### src/rtl/mem_rmw_controller.sv
// Byte-masked load/store front end for a word-wide synchronous RAM.
// Sub-word stores become read-modify-write sequences. One request is in flight at a time, and req is sampled only in IDLE.
module mem_rmw_controller #(
  parameter int ADDR_WIDTH   = 32,
  parameter int READ_LATENCY = 1
) (
  input  logic                  clk,
  input  logic                  rst_n,
  input  logic                  req_i,
  input  logic                  wr_i,
  input  logic [ADDR_WIDTH-1:0] addr_i,
  input  logic [3:0]            data_mask_bus_i,
  input  logic [31:0]           data_bus_i,
  output logic                  ack_o,
  output logic                  err_o,
  output logic [31:0]           data_out_o,
  output logic [ADDR_WIDTH-3:0] mem_addr_o,
  output logic                  mem_rd_en_o,
  input  logic [31:0]           mem_rd_data_i,
  output logic                  mem_wr_en_o,
  output logic [31:0]           mem_wr_data_o
);

  localparam int CW = (READ_LATENCY > 1) ? $clog2(READ_LATENCY) : 1;

  typedef enum logic [2:0] {
    S_IDLE,
    S_READ,
    S_WAIT,
    S_WRITE,
    S_ACK
  } state_t;

  state_t                state_q;
  logic                  wr_q;
  logic [1:0]            off_q;
  logic [3:0]            mask_q;
  logic [31:0]           data_q;
  logic [CW-1:0]         cnt_q;
  logic                  ack_q;
  logic                  err_q;
  logic                  rd_en_q;
  logic                  wr_en_q;
  logic [31:0]           data_out_q;
  logic [31:0]           wr_data_q;
  logic [ADDR_WIDTH-3:0] mem_addr_q;

  logic [6:0]            smask_full;
  logic [31:0]           lane_mask;
  logic [31:0]           data_shifted;
  logic [31:0]           wr_data_d;
  logic [31:0]           data_out_d;
  logic                  err_d;

  function automatic logic [31:0] byte_expand(input logic [3:0] m);
    logic [31:0] r;
    r = '0;
    for (int i = 0; i < 4; i++) begin
      r[8*i +: 8] = {8{m[i]}};
    end
    return r;
  endfunction

  // Mask bits shifted beyond lane 3 flag err; only the in-range lanes are merged or returned.
  always_comb begin
    smask_full   = {3'b000, mask_q} << off_q;
    lane_mask    = byte_expand(smask_full[3:0]);
    data_shifted = data_q << {off_q, 3'b000};
    wr_data_d    = (mem_rd_data_i & ~lane_mask) | (data_shifted & lane_mask);
    data_out_d   = (mem_rd_data_i >> {off_q, 3'b000}) & byte_expand(mask_q);
    err_d        = |smask_full[6:4];
  end

  always_ff @(posedge clk or negedge rst_n) begin
    if (!rst_n) begin
      state_q    <= S_IDLE;
      wr_q       <= 1'b0;
      off_q      <= '0;
      mask_q     <= '0;
      data_q     <= '0;
      cnt_q      <= '0;
      ack_q      <= 1'b0;
      err_q      <= 1'b0;
      rd_en_q    <= 1'b0;
      wr_en_q    <= 1'b0;
      data_out_q <= '0;
      wr_data_q  <= '0;
      mem_addr_q <= '0;
    end else begin
      ack_q   <= 1'b0;
      err_q   <= 1'b0;
      rd_en_q <= 1'b0;
      wr_en_q <= 1'b0;
      case (state_q)
        S_IDLE: begin
          if (req_i) begin
            wr_q   <= wr_i;
            off_q  <= addr_i[1:0];
            mask_q <= data_mask_bus_i;
            data_q <= data_bus_i;
            if (wr_i && data_mask_bus_i == 4'h0) begin
              state_q <= S_ACK;
              ack_q   <= 1'b1;
            end else if (wr_i && addr_i[1:0] == 2'b00 && data_mask_bus_i == 4'hF) begin
              state_q    <= S_WRITE;
              wr_en_q    <= 1'b1;
              wr_data_q  <= data_bus_i;
              mem_addr_q <= addr_i[ADDR_WIDTH-1:2];
            end else begin
              state_q    <= S_READ;
              rd_en_q    <= 1'b1;
              mem_addr_q <= addr_i[ADDR_WIDTH-1:2];
            end
          end
        end
        S_READ: begin
          state_q <= S_WAIT;
          cnt_q   <= CW'(READ_LATENCY - 1);
        end
        S_WAIT: begin
          if (cnt_q == '0) begin
            if (wr_q) begin
              state_q   <= S_WRITE;
              wr_en_q   <= 1'b1;
              wr_data_q <= wr_data_d;
            end else begin
              state_q    <= S_ACK;
              ack_q      <= 1'b1;
              err_q      <= err_d;
              data_out_q <= data_out_d;
            end
          end else begin
            cnt_q <= cnt_q - CW'(1);
          end
        end
        S_WRITE: begin
          state_q <= S_ACK;
          ack_q   <= 1'b1;
          err_q   <= err_d;
        end
        S_ACK: begin
          state_q <= S_IDLE;
        end
        default: begin
          state_q <= S_IDLE;
        end
      endcase
    end
  end

  assign ack_o         = ack_q;
  assign err_o         = err_q;
  assign data_out_o    = data_out_q;
  assign mem_addr_o    = mem_addr_q;
  assign mem_rd_en_o   = rd_en_q;
  assign mem_wr_en_o   = wr_en_q;
  assign mem_wr_data_o = wr_data_q;

endmodule

### config.mk
export PLATFORM = ihp-sg13g2
export DESIGN_NAME = mem_rmw_controller
export DESIGN_NICKNAME = d
export VERILOG_FILES = /design/src/rtl/mem_rmw_controller.sv
export SDC_FILE = /design/constraint.sdc
export NUM_CORES = 1
export LEC_CHECK = 0
export ABC_AREA = 1
export BUFFER_PORTS_ARGS = -buffer_cell sg13g2_buf_2
export CAP_MARGIN = 20
export CORE_MARGIN = 24
export CORE_UTILIZATION = 59
export DETAILED_ROUTE_END_ITERATION = 8
export HOLD_SLACK_MARGIN = 0.03
export PLACE_DENSITY = 0.9
export SYNTH_ARGS = -nofsm -noshare
export SYNTH_HDL_FRONTEND = slang
export SYNTH_SLANG_ARGS = --single-unit
export TNS_END_PERCENT = 5
### constraint.sdc
create_clock -name clk -period 2.05 [get_ports clk]
set_clock_uncertainty 0.2 [all_clocks]
set_input_delay 0.1025 -clock clk [delete_from_list [all_inputs] [get_ports clk]]
set_output_delay 0.1025 -clock clk [all_outputs]
set_load 0.02 [all_outputs]
* After elaboration in Yosys (flattened, before gate mapping)
Index checks and enable logic that the tools add are counted.
Word-level totals: register bits 141, bits of input ports 104, output and inout bits 98, word-level logic and storage cells 80
Cells by class: $add $sub $neg 1, equal/unequal tests 9, shift-type cells 3, multiplexer cells 32, bitwise gates (word level) 8, reductions and logical operators 14
Operators with widths (number):
- two-way mux 32 bit | 5
- bitwise AND 32 bit | 3
- one-hot mux 32 bit (2 select lines) | 1
- inverter 32 bit | 1
- bitwise OR 32 bit | 1
- left shift 32 x 5 -> 32 bit | 1
- right shift 32 x 5 -> 32 bit | 1
- two-way mux 1 bit | 16
- two-way mux 3 bit | 4
- one-hot mux 3 bit (4 select lines) | 1
- != test 2 bit, second input constant | 5
- left shift 4 x 2 -> 7 bit | 1
- equality test 3 x 2 -> 1 bit, second input constant | 2
- one-hot mux 1 bit (2 select lines) | 3
- AND reduction 3 bit | 2
- AND reduction 6 bit | 1
- equality test 4 bit, second input constant | 1
- zero test 4 bit | 1
- AND reduction 2 bit | 2
- nonzero test 2 bit | 2
- equality test 3 x 1 -> 1 bit, second input constant | 1
- logical AND 1 bit | 3
- zero test 3 bit | 1
- inverter 1 bit | 3
- 5 further kinds | 5

* Longest topological paths before layout
Gate-level depths: netlist of the first run.
depth in word-level cells 7, gate-level depth with buffers 12, gate-level depth less buffers 9

* Worst setup path before layout of the first run
Ideal clock, no wire load.
path type register to register, start point register state_q[1], end point register wr_data_q[28], in the netlist mem_wr_data_o[28], library setup time 0.123 ns, arrival 0.849 ns, required time 1.727 ns, slack 0.878 ns, stages on the path, launching flop included 12, buffers on the path 3, clock period less this slack 1.172 ns, path through dfrbpq_1 -> inv_2 -> nor2_2 -> nand2_2 -> buf_8 -> inv_8 -> nand2_2 -> nor2b_1 -> buf_8 -> buf_16 -> nor2_2 -> a21oi_1
Between the ends: word-level cells in the longest chain between the ends 3, elaborated cells between the ends (all ways) 10, those cells by class eq/ne (6); mux (1); reduce/logical (3)
Ends and longest elaborated chain:
- from (decl) | RTL line 34 | state_t state_q;
- from (signal assigned) | RTL line 76 | state_q <= S_IDLE;
- from (signal assigned) | RTL line 102 | state_q <= S_ACK;
- from (signal assigned) | RTL line 105 | state_q <= S_WRITE;
- equality test 3 x 2 -> 1 bit / zero test 3 bit (equally long branches) | RTL line 94 | case (state_q)
- != test 2 bit (no line) / nonzero test 2 bit (equally long branches)
- AND reduction 6 bit (no line)
- to (signal assigned) | RTL line 107 | wr_data_q <= data_bus_i;
- to (signal assigned) | RTL line 125 | wr_data_q <= wr_data_d;
- to (decl) | RTL line 45 | logic [31:0] wr_data_q;
Parallel ways exist; a longest one is shown, timed or not. A chain may end at the register's enable or synchronous reset.

* Final worst setup path of the first run
start point register off_q[1], end point register data_out_q[0], in the netlist data_out_o[0]
Between the ends: word-level cells in the longest chain between the ends 2
Ends and longest elaborated chain:
- from (decl) | RTL line 36 | logic [1:0] off_q;
- from (signal assigned) | RTL line 98 | off_q <= addr_i[1:0];
- right shift 32 x 5 -> 32 bit | RTL line 70 | data_out_d = (mem_rd_data_i >> {off_q, 3'b000}) & byte_expand(mask_q);
- bitwise AND 32 bit | RTL line 70
- to (signal assigned) | RTL line 130 | data_out_q <= data_out_d;
- to (decl) | RTL line 44 | logic [31:0] data_out_q;
No other way between the ends.

==> flow_summary.toml, run 1 <==
[status]
status = "finished, violations left"
violations = "max-fanout violations"

[layout]
fin_nets = 1430
drive_above_1_share_pct = 22.2
final_cell_mix = "210 x buf_2, 190 x nand2_1, 139 x dfrbpq_1"
area_delta_synth_final_pct = 38.2
final_util_pct = 84.7
diodes = 0
layout_commonest_cell = "buf_2"

[min_path]
min_path_type = "reg2reg"

[setup_path]
critPathRequiredTime_ps = 2090
cp_max_fo = 8
crit_path_cell_trace = "buf_2, buf_1, buf_2, buf_1, a21oi_1, a22oi_1, dlygate4sd3_1, nand2_1, o21ai_1"
crit_slowest_cell = "dlygate4sd3_1"
cp-start-kind = "flip-flop"
r2r_slack_ps = 80
arrival_ps = 2000
critPathTopFamily = "buffers and inverters"
cp-end-kind = "flip-flop"
crit_buf_inv = 5
slowest_delay_ps = 400
crit_type = "reg2reg"

[power_and_ir_drop]
clock_power_share_pct = 23.7
power_density_mw_per_mm2 = 758
power_frac_comb_pct = 34.4
leakage_nw = 425
peakVddDrop_v = 0.0138
power_w = 0.0145
p_sw_w = 0.00476
p_int_w = 0.00969
swShare_pct = 32.9
power_frac_seq_pct = 41.9

[sta]
max-slew-margin-rel_pct = 76.8
tightestPinTransition_ps = 583
finalHoldViolations = 0
drv_slew = 0
fmax_mhz = 508
fin_tns_setup_ps = 0
rsz0062_at_grt = "no"
post-route-min-period_ps = 1970
post-route-period-util_pct = 95.9
drv_fanout = 1
finalSetupViolCount = 0

[yosys]
synth.area.mux_share_pct = 5.53
avgSynthCellArea_um2 = 15.1
synth_area_leaders = "dfrbpq_1 50%, nand2_1 10%, nor2_1 5.7%, mux2_1 5.5%, o21ai_1 5.4%"
yosysTopAreaCell = "dfrbpq_1"
synth_cell_types = 25
syn_nets = 1019
synth_top_area_share_pct = 49.8
ys_seq_elements = 140
syn_inst = 915
ys_seq_area_share_pct = 49.8
synth-xor-area-share_pct = 0
synth-compound-area-share_pct = 11.3
synth_simple_gate_area_share_pct = 24.0
netlist_area_mm2 = 0.0138
ys_warn_count = 1
synth_comb_area_leader = "simple AND/OR/NAND/NOR gates"

[floorplanning]
coreArea_mm2 = 0.0225
ios = 202
die_y_um = 201
rows = 39
floorplan.tapcells = 0
fp.dieW_um = 201
dieArea_mm2 = 0.0403
initial_core_util_pct = 61.3

[route]
wl_per_cell_um = 33.9
wirelength_mm = 45.2
ant_nets = 0
vias = 8843
viasPerCell = 6.62
drc_errors = 0
drtPass1Iterations = 6
drtIter0Drc = 1128

[clocking]
insertion_delay_ps = 370
clock_sinks = 140
clock_path_buffers = 3
cts_buffers = 49
clk_pin_slew_ps = 30
cts_tree = "built"
cts-root-buf = "buf_8"
cts_max_level = 5

[placed_design]
hpwl_mm = 27.7
numPortBuffers = 201
gp_congestion = 0.571

[global_route]
grt_pass1_vias = 8275
antenna_found_initial = 0
grt_max_degree = 17
grt_pass1_wl_mm = 64.7
grt_usage_pct = 14.6
overflow = 0

[flow_run]
maxCapViolCount = 0
==> cell families after synthesis <==
family,Yosys count
muxes,42
buffers and inverters,146
DFF,140
AOI/OAI and AO/OA,169
and+or+nand+nor,418
==> tightest hold or removal path: cells and delay by family, from the launching register on <==
kind             cells  cell delay [ps]
AO/OA/AOI/OAI        1               40
flip-flops           1              180
AND/OR/NAND/NOR      1               40
==> through the flow <==
step | std cells | instance area (um^2) | hold WS (ps) | worst slack (ps)
floorplan | 915 | 13800 | -0.492 | 878
global placement | 1155 | 15500 | 79.5 | 468
detailed placement | 1155 | 15500 | 81.3 | 419
CTS | 1333 | 19000 | 61.1 | 37.4
global route | 1336 | 19100 | 73.0 | 3.70
finish | 1336 | 19100 | 89.6 | 83.2
==> routing by layer <==
metal	up-vias	track usage [%]	routed length, um
Metal2	4203	39.0	22300
Metal3	729	19.8	17700
Metal4	16	2.00	5150
Metal1	3895	-	-
Metal5	-	0	67
==> layout make-up <==
cell class / count / area (um^2)
Sequential cell: 140 / 6860
Clock buffer: 49 / 1500
Fill cell: 673 / 3450
Inverter: 93 / 557
Clock inverter: 12 / 65.3
Multi-Input combinational cell: 629 / 5630
Timing Repair Buffer: 413 / 4440
==> power by group through the flow <==
| stage | clock, W | combinational, W | sequential (W) |
|---|---|---|---|
| 3_3_place_gp | 0 | 0.00418 | 0.00593 |
| 5_1_grt | 0.00356 | 0.00532 | 0.00612 |
| 3_5_place_dp | 0 | 0.00431 | 0.00596 |
| 6_report | 0.00343 | 0.00497 | 0.00605 |
| 2_1_floorplan | 0 | 0.00259 | 0.00627 |
| 4_1_cts | 0.00335 | 0.00466 | 0.00596 |
==> cell usage after synthesis, drive strengths merged <==
cell,instances
a21oi,79
a22oi,8
buf,53
dfrbpq,140
inv,93
mux2,42
nand2,202
nand2b,26
nand3,61
nor2,122
nor2b,4
nor3,3
o21ai,82
==> flip-flops by register name, summed over array words and instances (netlist names) <==
register / count
ack_o: 1
data_out_o: 32
data_q: 32
err_o: 1
mask_q: 4
mem_addr_o: 30
mem_rd_en_o: 1
mem_wr_data_o: 32
mem_wr_en_o: 1
off_q: 2
state_q: 3
wr_q: 1
==> worst paths after layout <==
kind,from,to,cells past startpoint
max,off_q[1],data_out_o[0],9
min,data_out_o[26],data_out_o[26],2
min reg2reg,data_out_o[26],data_out_o[26],2
min in group asynchronous,rst_n,mem_wr_en_o,2
max reg2reg,off_q[1],data_out_o[0],9
max in group asynchronous,rst_n,mem_addr_o[10],5
==> repair_timing <==
item	CTS	global route
resized for setup	0	6
hold endpoints to repair	160	0
endpoints found under the setup margin	0	6
hold buffers	117	0
setup buffers	0	3
No activity file was read; power rests on OpenSTA's default activity.
==> run 2, diff against run 1 <==
--- a/config.mk
+++ b/config.mk
@@ -13,6 +13,7 @@
 export DETAILED_ROUTE_END_ITERATION = 8
 export HOLD_SLACK_MARGIN = 0.03
 export PLACE_DENSITY = 0.9
+export REMOVE_ABC_BUFFERS = 1
 export SYNTH_ARGS = -nofsm -noshare
 export SYNTH_HDL_FRONTEND = slang
 export SYNTH_SLANG_ARGS = --single-unit
==> run 2 against run 1 <==
Sequential power about the same. Wire length increased by 10%. First-iteration DRC count up 16%. Worst setup slack improved by 15 ps. Global-route usage is 1.5 points higher. Fmax is 0.77% higher. Largest cell class unchanged. Core utilization about the same. Sequential share of layout area about the same. Flip-flop and latch count unchanged. Non-clock buffer count grew 1. Critical path depth is 1 lower. The flow still finishes with violations (max-fanout violations). Count of clock-buffer cells in the layout unchanged.
==> flow_summary.toml, run 2 (synthesis results as in run 1) <==
[sta]
finalSetupViolCount = 0
post-route-period-util_pct = 95.2
finalHoldViolations = 0
fmax_mhz = 512
fin_tns_setup_ps = 0
tightestPinTransition_ps = 468
hold_slack_ps = 94.9
max-slew-margin-rel_pct = 81.3
post-route-min-period_ps = 1950
drv_slew = 0
rsz0062_at_grt = "no"
drv_fanout = 1

[status]
status = "finished, violations left"
violations = "max-fanout violations"

[global_route]
overflow = 0
grt_pass1_wl_mm = 71.1
antenna_found_initial = 0
grt_pass1_vias = 8961
grt_max_degree = 17
grt_usage_pct = 16.1

[setup_path]
crit_path_frequent_cell = "dlygate4sd3_1"
crit_type = "reg2reg"
critPathTopFamily = "buffers and inverters"
critPathRequiredTime_ps = 2100
cp_num_cells = 8
crit_slowest_cell = "dlygate4sd3_1"
crit_buf_inv = 4
cp_max_fo = 8
cp-start-kind = "flip-flop"
crit_path_cell_trace = "inv_1, nand2_2, nor2b_2, buf_2, nand2_1, dlygate4sd3_1, o21ai_1, dlygate4sd3_1"
cp-end-kind = "flip-flop"
ff2ff_path_depth = 8
arrival_ps = 2000
slowest_delay_ps = 420

[power_and_ir_drop]
p_sw_w = 0.00514
p_int_w = 0.00965
power_density_mw_per_mm2 = 776
clock_power_share_pct = 23.3
power_frac_comb_pct = 35.9
swShare_pct = 34.8
power_frac_seq_pct = 40.8
peakVddDrop_v = 0.0223
leakage_nw = 435

[route]
drtIter0Drc = 1313
wirelength_mm = 49.8
ant_nets = 0
drtPass1Iterations = 5
vias = 9407
viasPerCell = 7.04
drc_errors = 0
wl_per_cell_um = 37.2

[layout]
fill_cells = 630
final_cell_mix = "211 x buf_2, 190 x nand2_1, 140 x dfrbpq_1"
diodes = 0
layout_commonest_cell = "buf_2"
drive_above_1_share_pct = 22.4
fin_nets = 1431
area_delta_synth_final_pct = 38.2

[flow_run]
maxCapViolCount = 0

[clocking]
clock_sinks = 140
clk_pin_slew_ps = 30
cts-root-buf = "buf_8"
insertion_delay_ps = 370
clock_path_buffers = 3
cts_buffers = 49
cts_max_level = 5
cts_tree = "built"

[placed_design]
numPortBuffers = 201
hpwl_mm = 28.5
gp_congestion = 0.533

[floorplanning]
dieArea_mm2 = 0.0403
die_y_um = 201
fp.dieW_um = 201
coreArea_mm2 = 0.0225
initial_core_util_pct = 61.3
rows = 39
ios = 202
floorplan.tapcells = 0

[min_path]
min_path_type = "reg2reg"
whs_path_depth = 2
## run 2: changes by cell type in the layout (fill, tap and decap cells not counted), sizes merged
cell and change:
dlygate4sd3 -4, buf +5
## run 2: worst min-delay path, cell delays in order, from the launching register on
cell and delay [ps]:
dfrbpq_1 180, nand2_1 40, nand2_1 40
## run 2: final cells by class
class | instances | area (um^2) | area share, %
flip-flops and latches | 140 | 6860 | 36.0
multi-input cells | 629 | 5630 | 29.5
repair buffers | 414 | 4440 | 23.3
clock buffers | 49 | 1500 | 7.90
inverters | 93 | 557 | 2.92
clock inverters | 12 | 65.3 | 0.343
## run 2: stage by stage
stage	std cells	power, W	area, um^2	setup WS (ps)	util [%]
after floorplan	862	0.00854	13000	-324	-
after global placement	1159	0.0102	15600	467	69.3
after detailed placement	1159	0.0104	15600	393	69.3
after CTS	1333	0.0141	19000	50.1	84.5
after global routing	1337	0.0153	19000	18.1	84.6
final	1337	0.0148	19000	98.3	84.6
## run 2: what timing repair did
item | CTS | global route
setup endpoints to repair | 0 | 2
setup buffers | 0 | 4
gates resized for setup | 0 | 3
hold buffers | 113 | 0
hold endpoints to repair | 156 | 0
## run 2: final timing paths
check / startpoint / endpoint / slack (ps)
min in group asynchronous: rst_n / mem_addr_o[3] / 210
min reg2reg: mem_wr_data_o[11] / mem_wr_data_o[11] / 90
max reg2reg: state_q[0] / off_q[1] / 100
max in group asynchronous: rst_n / data_q[21] / 810
min: mem_wr_data_o[11] / mem_wr_data_o[11] / 90
max: state_q[0] / off_q[1] / 100
## run 2: per-layer routing
metal / GRT usage [%] / wire (um) / vias to the layer above
Metal1: - / - / 3889
Metal2: 40.9 / 22100 / 4292
Metal3: 21.6 / 18500 / 1132
Metal4: 4.46 / 8640 / 94
Metal5: 0.0439 / 553 / -
## run 2: power groups by stage
stage	registers (W)	logic, W	clock network (W)
6_report	0.00604	0.00531	0.00344
5_1_grt	0.00611	0.00562	0.00353
4_1_cts	0.00595	0.00479	0.00334
3_5_place_dp	0.00594	0.00443	0
3_3_place_gp	0.00591	0.00430	0
2_1_floorplan	0.00638	0.00216	0
